$ cat config.mk
export PLATFORM = ihp-sg13g2
export DESIGN_NAME = dsp_mac_sequencer
export DESIGN_NICKNAME = d
export VERILOG_FILES = /design/src/rtl/dsp_seq_pkg.sv /design/src/rtl/dsp_valid_pipe.sv /design/src/rtl/dsp_mac_sequencer.sv
export SDC_FILE = /design/constraint.sdc
export NUM_CORES = 1
export LEC_CHECK = 0
export ABC_AREA = 1
export BUFFER_PORTS_ARGS = -buffer_cell sg13g2_buf_2
export CAP_MARGIN = 5
export CORE_UTILIZATION = 25
export DETAILED_ROUTE_END_ITERATION = 16
export PLACE_DENSITY = 0.47
export SETUP_SLACK_MARGIN = 0.02
export SYNTH_ARGS = -nofsm -noshare
export SYNTH_HDL_FRONTEND = slang
export SYNTH_SLANG_ARGS = --single-unit
$ cat constraint.sdc
create_clock -name clk -period 1.57 [get_ports clk]
set_clock_uncertainty 0.2 [all_clocks]
set_input_delay 0.2355 -clock clk [delete_from_list [all_inputs] [get_ports clk]]
set_output_delay 0.2355 -clock clk [all_outputs]
set_load 0.1 [all_outputs]
$ cat src/rtl/dsp_seq_pkg.sv
// Shared types and constants for the DSP48A1 MAC control sequencer.
// PIPE_LAT counts cycles from the last operand beat to res_valid.
package dsp_seq_pkg;

  typedef enum logic [1:0] {
    ST_IDLE  = 2'd0,
    ST_LOAD  = 2'd1,
    ST_DRAIN = 2'd2,
    ST_DONE  = 2'd3
  } seq_state_t;

  localparam logic ACC_LOAD = 1'b0;
  localparam logic ACC_ADD  = 1'b1;
  localparam int   PIPE_LAT = 3;

  // One in-flight beat: p_only marks the clear-only token that must skip the M stage.
  typedef struct packed {
    logic vld;
    logic tag;
    logic p_only;
  } pipe_ent_t;

  function automatic logic acc_sel_of(input pipe_ent_t e);
    return (e.vld && !e.tag) ? ACC_ADD : ACC_LOAD;
  endfunction

endpackage

$ cat src/rtl/dsp_valid_pipe.sv
// Shift register carrying {valid, first-clear tag} alongside the datapath M/P stages.
// One cycle per stage, never stalls; synchronous clear drops every token in flight.
module dsp_valid_pipe
  import dsp_seq_pkg::*;
(
  input  logic      clk,
  input  logic      rst,
  input  logic      i_clr,
  input  pipe_ent_t i_ent,
  output logic      o_ce_m,
  output logic      o_ce_p,
  output logic      o_acc_sel,
  output logic      o_upper_empty
);

  localparam int DEPTH = PIPE_LAT - 1;

  pipe_ent_t r_stg [DEPTH];
  logic      w_upper_vld;

  always_ff @(posedge clk) begin
    if (rst || i_clr) begin
      for (int i = 0; i < DEPTH; i++) r_stg[i] <= '0;
    end else begin
      r_stg[0] <= i_ent;
      for (int i = 1; i < DEPTH; i++) r_stg[i] <= r_stg[i-1];
    end
  end

  // Only the last stage may still be occupied when the pipe empties on the next edge.
  always_comb begin
    w_upper_vld = 1'b0;
    for (int i = 0; i < DEPTH - 1; i++) w_upper_vld = w_upper_vld | r_stg[i].vld;
  end

  assign o_upper_empty = !w_upper_vld;
  assign o_ce_m        = r_stg[0].vld && !r_stg[0].p_only;
  assign o_ce_p        = r_stg[DEPTH-1].vld;
  assign o_acc_sel     = acc_sel_of(r_stg[DEPTH-1]);

endmodule

$ cat src/rtl/dsp_mac_sequencer.sv
// Drives CE/RST/acc-select of the DSP48A1 A/B, M and P stages for one MAC command at a time.
// Beat at t -> ce_ab t, ce_m t+1, ce_p t+2, res_valid at last beat + 3; abort cancels and pulses rst_pipe.
module dsp_mac_sequencer
  import dsp_seq_pkg::*;
#(
  parameter int LEN_W = 8
) (
  input  logic             clk,
  input  logic             rst,
  input  logic             op_valid,
  output logic             op_ready,
  input  logic [LEN_W-1:0] op_len,
  input  logic             op_clr,
  input  logic             abort,
  input  logic             smp_valid,
  output logic             smp_ready,
  output logic             ce_ab,
  output logic             ce_m,
  output logic             ce_p,
  output logic             acc_sel,
  output logic             rst_pipe,
  output logic             res_valid,
  output logic             busy
);

  seq_state_t       r_state;
  seq_state_t       w_state_nxt;
  logic [LEN_W-1:0] r_remain;
  logic             r_first_clr;
  logic             r_abort_q;
  logic             w_op_acc;
  logic             w_upper_empty;
  pipe_ent_t        w_ent;

  always_ff @(posedge clk) begin
    if (rst) r_state <= ST_IDLE;
    else     r_state <= w_state_nxt;
  end

  always_comb begin
    w_state_nxt = r_state;
    if (abort) begin
      w_state_nxt = ST_IDLE;
    end else begin
      case (r_state)
        ST_IDLE:  if (w_op_acc) w_state_nxt = (op_len != '0) ? ST_LOAD : ST_DRAIN;
        ST_LOAD:  if (ce_ab && r_remain == LEN_W'(1)) w_state_nxt = ST_DRAIN;
        ST_DRAIN: if (w_upper_empty) w_state_nxt = ST_DONE;
        ST_DONE:  w_state_nxt = ST_IDLE;
        default:  w_state_nxt = ST_IDLE;
      endcase
    end
  end

  // Abort suppresses both handshakes and the result pulse in the same cycle.
  always_comb begin
    op_ready  = 1'b0;
    smp_ready = 1'b0;
    res_valid = 1'b0;
    w_ent     = '0;
    case (r_state)
      ST_IDLE: op_ready  = !abort && !rst;
      ST_LOAD: smp_ready = !abort && !rst;
      ST_DONE: res_valid = !abort && !rst;
      default: ;
    endcase
    w_op_acc = op_valid && op_ready;
    ce_ab    = smp_valid && smp_ready;
    if (ce_ab)
      w_ent = '{vld: 1'b1, tag: r_first_clr, p_only: 1'b0};
    else if (w_op_acc && op_len == '0 && op_clr)
      w_ent = '{vld: 1'b1, tag: 1'b1, p_only: 1'b1};
  end

  always_ff @(posedge clk) begin
    if (rst) begin
      r_remain    <= '0;
      r_first_clr <= 1'b0;
      r_abort_q   <= 1'b0;
    end else begin
      r_abort_q <= abort;
      if (w_op_acc) begin
        r_remain    <= op_len;
        r_first_clr <= op_clr;
      end else if (ce_ab) begin
        if (r_remain != '0) r_remain <= r_remain - LEN_W'(1);
        r_first_clr <= 1'b0;
      end
    end
  end

  dsp_valid_pipe u_pipe (
    .clk           (clk),
    .rst           (rst),
    .i_clr         (abort),
    .i_ent         (w_ent),
    .o_ce_m        (ce_m),
    .o_ce_p        (ce_p),
    .o_acc_sel     (acc_sel),
    .o_upper_empty (w_upper_empty)
  );

  assign rst_pipe = rst || r_abort_q;
  assign busy     = (r_state != ST_IDLE);

endmodule

# Word-level counts from Yosys, hierarchy flattened
# Memory sizes are Yosys's and may differ from the RTL's.
# Index checks and enable logic that the tools add are counted.
[totals] reg_bits=12 latch_bits=0 mem_bits_rw=6 romBits=0 inputBits=14 memories=1
[op_classes] add_sub_neg=1 multipliers=0 n_div=0 n_lt_le_gt_ge=0 n_eq_ne=7 n_shift=0 muxes=21 n_bitwise=2 reduce_logical=24
[memory_table] name="u_pipe.r_stg" depth=2 word_bits=3 rd=2 rd_clocked_by_memory_dff=0 wr=2 line_no="dsp_valid_pipe.sv:18" source="pipe_ent_t r_stg [DEPTH];"
[op_table] cell="8-bit two-way mux" n=3
[op_table] cell="8-bit nonzero test" n=2
[op_table] cell="3-bit two-way mux" n=4
[op_table] cell="1-bit two-way mux" n=9
[op_table] cell="8-bit by 1-bit == test with 1-bit output (second input constant)" n=1
[op_table] cell="1-bit logical AND" n=8
[op_table] cell="8-bit zero test" n=1
[op_table] cell="2-bit two-way mux" n=4
[op_table] cell="2-bit one-hot mux with 4 select lines" n=1
[op_table] cell="8-bit by 1-bit subtractor with 8-bit output (second input constant)" n=1
[op_table] cell="2-bit != test (second input constant)" n=3
[op_table] cell="2-bit nonzero test" n=3
[op_table] cell="2-bit == test (second input constant)" n=2
[op_table] cell="1-bit zero test" n=4
[op_table] cell="3-bit AND reduction" n=1
[op_table] cell="2-bit by 1-bit == test with 1-bit output (second input constant)" n=1
[op_table] cell="2-bit zero test" n=1
[op_table] cell="1-bit logical OR" n=2
[op_table] cell="1-bit bitwise OR" n=2
[op_table] cell="2-bit AND reduction" n=1
[op_table] cell="2-bit OR reduction" n=1

# Longest topological paths before layout
# Gate-level depths: netlist of run 1.
[logic_depth] word_depth=9 depth_mapped=10 ltp_nobuf=10

# By module
# From an unflattened synthesis of run 1, not the netlist that was laid out.
[unflattened] hier_cells=150 hier_area_um2=1946.9
[by_module_without_submodules] module="dsp_mac_sequencer" instances=1 cells_each=132 area_per_inst_um2=1567.6 seq_area_each_um2=587.9
[by_module_without_submodules] module="dsp_valid_pipe" instances=1 cells_each=18 area_per_inst_um2=379.2 seq_area_each_um2=244.9

# Worst setup path before layout of run 1
# Ideal clock, no wire load.
[synth_path] path_kind="flip-flop to output port" from="register r_state[1]" to="output port op_ready" arrival_time_ps=1332 required_ps=1135 path_slack_ps=-198 stages_incl_launch_ff=4 path_buffers=0 cell_sequence="dfrbpq_1 -> nor2_1 -> inv_1 -> nor2_1"
[synth_via] elab_chain_len=2
[synth_rtl] element="start, declared" line_no="dsp_mac_sequencer.sv:26" source="seq_state_t r_state;"
[synth_rtl] element="start signal, assigned" line_no="dsp_mac_sequencer.sv:37" source="else r_state <= w_state_nxt;"
[synth_rtl] element="2-bit zero test" line_no="dsp_mac_sequencer.sv:61" source="case (r_state)"
[synth_rtl] element="1-bit two-way mux" line_no="dsp_mac_sequencer.sv:61"
[synth_rtl] element="end, declared" line_no="dsp_mac_sequencer.sv:11" source="output logic op_ready,"
# No other way between the ends.

# Worst setup path after layout of run 1
[layout_path] from="register r_state[1]" to="output port ce_ab"
[layout_via] elab_chain_len=3
[layout_rtl] element="2-bit by 1-bit == test with 1-bit output" line_no="dsp_mac_sequencer.sv:61"
[layout_rtl] element="1-bit two-way mux" line_no="dsp_mac_sequencer.sv:61"
[layout_rtl] element="1-bit logical AND" line_no="dsp_mac_sequencer.sv:68" source="ce_ab = smp_valid && smp_ready;"
[layout_rtl] element="end, declared" line_no="dsp_mac_sequencer.sv:17" source="output logic ce_ab,"
# No other way between the ends.

==> summary.md, run 1 <==
| Metric | Value |
|---|---|
| Post-Layout Cell Count | 186 |
| Min Tclk post-route | 1450 ps |
| Worst reg2reg endpoint | r_state[1] |
| Metal3 wire len | 1690 microns |
| Core Area | 7110 sq um |
| Reg2Reg Setup Slack | 150 ps |
| Yosys cell types | 23 |
| Sequential area share after synthesis | 45.0% |
| DP Worst Slack | 106 ps |
| Drt via density | 4.94 |
| Num CTS Buffers | 5 |
| Final slew viol count | 0 |
| Critical Path Stages | 6 |
| WL Metal2 | 1780 microns |
| Largest net degree at the start of global routing | 9 |
| Die area | 14600 sq um |
| Mux contribution to synthesized area | 0% |
| Via count | 919 |
| CP bufs+invs | 3 |
| Cell Chain, Critical Path | inv_1 > nand2_1 > nor2_2 > nand2_2 > inv_8 > buf_2 |
| Arr. time, crit path | 1020 ps |
| Max-fanout violation count | 0 |
| Family with the most delay on the worst path | buffers and inverters |
| RSZ-0062 raised after global routing | no |
| Pwr/cell area | 431 nW/um^2 |
| Most common cell after layout, fill and taps aside | buf_2 |
| Psw | 0.206 mW |
| DRT Pass-1 Iters | 4 |
| GRT Total Usage | 3.66% |
| Worst reg2reg path startpoint | r_state[1] |
| Worst setup path start | r_state[1] |
| IO Pins | 23 |
| Global-route wire length before repair | 5760 microns |
| Combinational share of power | 14.8% |
| Starting Density | 26.0% |
| Yosys warns | 1 |
| Hold Crit Class | primary input to flop |
| Post-CTS Setup Repair Bufs | 0 |
| Total placed cells including tap cells | 178 |
| Mapped cell area | 1850 sq um |
| Max IR drop VDD | 2.35 mV |
| Antenna fix cells | 0 |
| Drt first-iter violations | 67 |
| Seq pwr share | 62.3% |
| CTS root buffer | buf_4 |
| Pint | 0.783 mW |
| Tap cell instance count | 0 |
| Leading post-synthesis cells by cell area | dfrbpq_1 (45%), nand2_1 (7.5%), a21oi_1 (7.4%), nor2_1 (6.7%), o21ai_1 (5.4%) |
| Post-synthesis compound-gate area fraction | 14.2% |
| DP HPWL | 2940 microns |
| Row Count | 22 |
| Die X | 121 microns |
| Fraction of layout cells with a size suffix above 1 | 24.2% |
| Achievable frequency | 688 MHz |
| Tot Pwr | 0.989 mW |
| Crit path capture type | output pin |
| Fin nets | 199 |
| Cell count after synthesis | 136 |
| Routed len/inst | 18.9 microns |
| Period Utilization, post-route | 92.6% |
| CTS tree | done |
| Area grow syn2layout | 23.9% |
| Max incr delay on CP | 210 ps |
| Clock power frac | 22.9% |
| Relative slew slack | 91.0% |
| Grt ovf | 0 |
| Htree depth | 2 |
| Crit path required time | 1130 ps |
| Detailed Route WL | 3520 microns |
| Clock sink count | 17 |
| R2R cell count | 8 |
| Yosys reg bits | 17 |
| Layout Utilization | 32.3% |
| Largest family of logic cells by synthesized area | simple AND/OR/NAND/NOR gates |
| Clk Latency, worst-skew pair | 180 ps |
| Routability congestion estimate from global placement | 0.485 |
| CTS clk-pin slew, worst paths | 40 ps |
| Number of buffers added on ports | 22 |
| PostCTS Resize Cnt | 0 |
| CP startpoint kind | flop |
| P_leak | 301 nW |
| Xor and xnor fraction of the mapped netlist area | 1.57% |
| Simple-gate share of the synthesized area | 30.5% |
| Initial antenna violation count | 0 |
| Crit-path slowest cell | dfrbpq_1 |
| Clock Tree Buf Depth | 2 |
| Switching share of total power | 20.8% |
| Die Height | 121 microns |
| Commonest non-fill, non-tap cells in the layout | buf_2 (23), inv_1 (19), nand2_1 (18) |
| WS Path Type | flop to output pin |
| Endpoints failing setup | 0 |
| Worst Slack Setup Final | 116 ps |
| Max-Cap Viols | 0 |
| Status | finished, final reports clean |
| Slew @ Worst Pin | 227 ps |
| Yosys top cell by area | dfrbpq_1 |
| Area share of the largest cell type after synthesis | 45.0% |
| Vias in the first global route | 1043 |
| Drt drc | 0 |
| Crit path to | ce_ab |
| DRT antenna net count | 0 |
| Syn avg cell area | 13.6 sq um |
| Hold-fix buffers at CTS | 0 |
| Crit Path Max Fanout | 5 |
| WL Metal4 | 53 microns |
| Final Hold Fails | 0 |
layout make-up:
| type | instances | area, sq um |
|---|---|---|
| clock inverter | 3 | 16.3 |
| timing repair buffer | 28 | 245 |
| sequential | 17 | 833 |
| tie | 17 | 123 |
| multi-input combinational | 96 | 867 |
| inverter | 20 | 134 |
| clock buffer | 5 | 72.6 |
| fill | 511 | 4810 |
cells in the mapped netlist:
cell type  instances
nand2_2            4
nand2_1           19
nand3_1            7
buf_4              2
nand3b_1           1
nor2b_2            1
inv_4              2
a21oi_2            1
inv_2              2
nor2_2             3
tiehi              1
nor2b_1            5
nor3_1             1
nand4_1            2
o21ai_1           11
nor3_2             1
nor2_1            17
inv_1             16
xnor2_1            2
a21o_1             1
nand2b_1           5
dfrbpq_1          17
a21oi_1           15
cell families after synthesis:
group                     after synthesis
and+or+nand+nor                        66
AOI/OAI and AO/OA                      28
buffers and inverters                  22
DFF                                    17
xor gates and xnor gates                2
other                                   1
metrics by stage:
stage / hold slack (ps) / instance area (sq um) / TNS [ps]
floorplan: 45.0 / 1990 / -477
detailed placement: 53.2 / 2200 / 0
CTS: 12.8 / 2290 / 0
finish: 17.4 / 2290 / 0
global placement: 52.0 / 2200 / 0
global route: 3.58 / 2290 / 0
worst min path at each step:
stage / start / end / slack (ps) / depth (start not counted)
after floorplan: u_pipe.r_stg[0][1] / u_pipe.r_stg[0][4] / 50 / 1
after global placement: u_pipe.r_stg[0][1] / u_pipe.r_stg[0][4] / 50 / 1
after detailed placement: u_pipe.r_stg[0][1] / u_pipe.r_stg[0][4] / 50 / 1
after CTS: abort / r_abort_q / 10 / 2
after global routing: abort / r_abort_q / 4 / 2
final: abort / r_abort_q / 20 / 2
flip-flops by register name (all words and copies together) (netlist names):
signal,count
r_abort_q,1
r_first_clr,1
r_remain,8
r_state,2
u_pipe.r_stg,5
power by group through the flow:
stage / Sequential [mW] / Combinational [mW] / Clock, mW
finish: 0.616 / 0.147 / 0.226
global route: 0.617 / 0.164 / 0.257
CTS: 0.615 / 0.146 / 0.237
detailed placement: 0.622 / 0.146 / 0
global placement: 0.623 / 0.147 / 0
floorplan: 0.620 / 0.110 / 0
layer usage:
layer   up-vias  global-route usage [%]  part of all wire (%)
Metal5        -                       0                     0
Metal4        0                       0                   1.5
Metal3       14                    6.49                    48
Metal1      530                       -                     -
Metal2      375                    8.34                    51
(Power assumes the default switching activity.)
==> run 2, diff against run 1 <==
--- a/config.mk
+++ b/config.mk
@@ -10,6 +10,7 @@
 export CAP_MARGIN = 5
 export CORE_UTILIZATION = 25
 export DETAILED_ROUTE_END_ITERATION = 16
+export HOLD_SLACK_MARGIN = 0.05
 export PLACE_DENSITY = 0.47
 export SETUP_SLACK_MARGIN = 0.02
 export SYNTH_ARGS = -nofsm -noshare
==> run 2 against run 1 <==
Effect of this change:
- count of clock-buffer cells in the layout did not move
- hold slack better by 46 ps
- sequential power hardly changed
- via count grew 1.2%
- first-iteration DRC count is 10% higher
- sequential cell count is the same
- non-clock buffer count up 2
==> summary.md, run 2 (synthesized netlist as in run 1, its figures left out) <==
| Metric | Value |
|---|---|
| Status | finished, final reports clean |
| Clk Latency, worst-skew pair | 180 ps |
| Htree depth | 2 |
| Cell Chain, Critical Path | inv_1 > nand2_1 > nor2_2 > nand2_2 > inv_8 > buf_2 |
| Most flops, register | r_remain |
| Drt drc | 0 |
| Crit path capture type | output pin |
| Min Tclk post-route | 1450 ps |
| Period Utilization, post-route | 92.6% |
| WS Path Type | flop to output pin |
| Dpl cell area | 2200 sq um |
| Die area | 14600 sq um |
| Largest net degree at the start of global routing | 9 |
| DRT Pass-1 Iters | 4 |
| Row Count | 22 |
| Drt first-iter violations | 74 |
| Achievable frequency | 688 MHz |
| Arr. time, crit path | 1020 ps |
| Pwr/cell area | 427 nW/um^2 |
| Slew @ Worst Pin | 227 ps |
| Vias in the first global route | 1050 |
| Hold Crit Class | primary input to flop |
| DRT antenna net count | 0 |
| Multi-input combinational cell area | 867 sq um |
| Crit-path slowest cell | dfrbpq_1 |
| P_leak | 299 nW |
| Final Hold Fails | 0 |
| GRT Total Usage | 3.67% |
| CTS root buffer | buf_4 |
| Total placed cells including tap cells | 178 |
| Routed len/inst | 18.9 microns |
| Clock Tree Buf Depth | 2 |
| DP HPWL | 2940 microns |
| IO Pins | 23 |
| Crit Path Max Fanout | 5 |
| Endpoints failing setup | 0 |
| Max-Cap Viols | 0 |
| Via count | 930 |
| Final Cell Area | 2320 sq um |
| Routability congestion estimate from global placement | 0.485 |
| Post-Layout Cell Count | 188 |
| Number of buffers added on ports | 22 |
| Fin nets | 201 |
| CTS tree | done |
| Core Area | 7110 sq um |
| RSZ-0062 raised after global routing | no |
| Initial antenna violation count | 0 |
| Antenna fix cells | 0 |
| Fraction of layout cells with a size suffix above 1 | 23.9% |
| Most common cell after layout, fill and taps aside | buf_2 |
| CP startpoint kind | flop |
| Tot Pwr | 0.992 mW |
| Die X | 121 microns |
| Die Height | 121 microns |
| Largest register FFs | 8 |
| Detailed Route WL | 3550 microns |
| Tap cell instance count | 0 |
| Grt ovf | 0 |
| Global-route wire length before repair | 5770 microns |
| Relative slew slack | 91.0% |
| Setup TNS | 0 ps |
| Commonest non-fill, non-tap cells in the layout | buf_2 (23), inv_1 (19), nand2_1 (18) |
| Register area | 833 sq um |
| Layout Utilization | 32.7% |
| Crit path required time | 1130 ps |
| CTS clk-pin slew, worst paths | 40 ps |
| Max-fanout violation count | 0 |
| Clock sink count | 17 |
| Final slew viol count | 0 |
| Filler cells | 510 |
| Starting Density | 26.0% |
| Num CTS Buffers | 5 |
| Area grow syn2layout | 25.7% |
| Max incr delay on CP | 210 ps |
| Max IR drop VDD | 2.35 mV |
| Post-CTS Setup Repair Bufs | 0 |
| Drt via density | 4.95 |
| Largest registers | r_remain: 8 flops, u_pipe.r_stg: 5 flops, r_state: 2 flops |
==> run 2: cell types whose count changed in the layout (fill, tap and decap cells not counted), sizes merged <==
cell	previous run	this run
dlygate4sd3	0	2
==> run 2: power breakdown <==
part | switching, mW | total [mW] | internal (mW)
clock network | 0.104 | 0.226 | 0.123
registers | 0.00962 | 0.616 | 0.606
logic | 0.0926 | 0.150 | 0.0571
==> run 2: cell type report <==
class / instances / share of cell area (%)
clock inverter: 3 / 0.703
inverter: 20 / 5.78
clock buffer: 5 / 3.12
timing repair buffer: 30 / 11.9
multi-input combinational: 96 / 37.3
sequential: 17 / 35.8
tie: 17 / 5.31
==> run 2: timing repair <==
action / 4_1_cts / 5_1_grt
gates resized for setup: 0 / 0
hold buffers: 2 / 0
hold endpoints to repair: 3 / 0
==> run 2: worst paths after layout <==
path	to	cells after the start	start	slack, ps
setup / recovery	ce_ab	6	r_state[1]	120
hold / removal	r_remain[7]	3	op_len[7]	60
setup reg to reg	r_state[1]	8	r_state[1]	150
hold reg to reg	u_pipe.r_stg[0][4]	1	u_pipe.r_stg[0][1]	60
==> run 2: metrics by stage <==
stage	setup slack (ps)	hold slack, ps
finish	116	62.9
global placement	124	52.0
detailed placement	106	53.2
CTS	106	58.5
global route	32.7	63.0
floorplan	-84.1	45.0
==> run 2: per-layer routing <==
| layer | vias to the layer above | share of wire [%] | wire [microns] | GRT usage [%] |
|---|---|---|---|---|
| Metal1 | 535 | - | - | - |
| Metal2 | 381 | 50 | 1790 | 8.34 |
| Metal3 | 14 | 48 | 1710 | 6.51 |
| Metal4 | 0 | 1.5 | 53 | 0 |
| Metal5 | - | 0 | 0 | 0 |
==> run 2: critical path: cells and delay by family, from the launching register on <==
| family | cells | cell delay, ps |
|---|---|---|
| and+or+nand+nor | 3 | 300 |
| DFF | 1 | 210 |
| buffers and inverters | 3 | 320 |
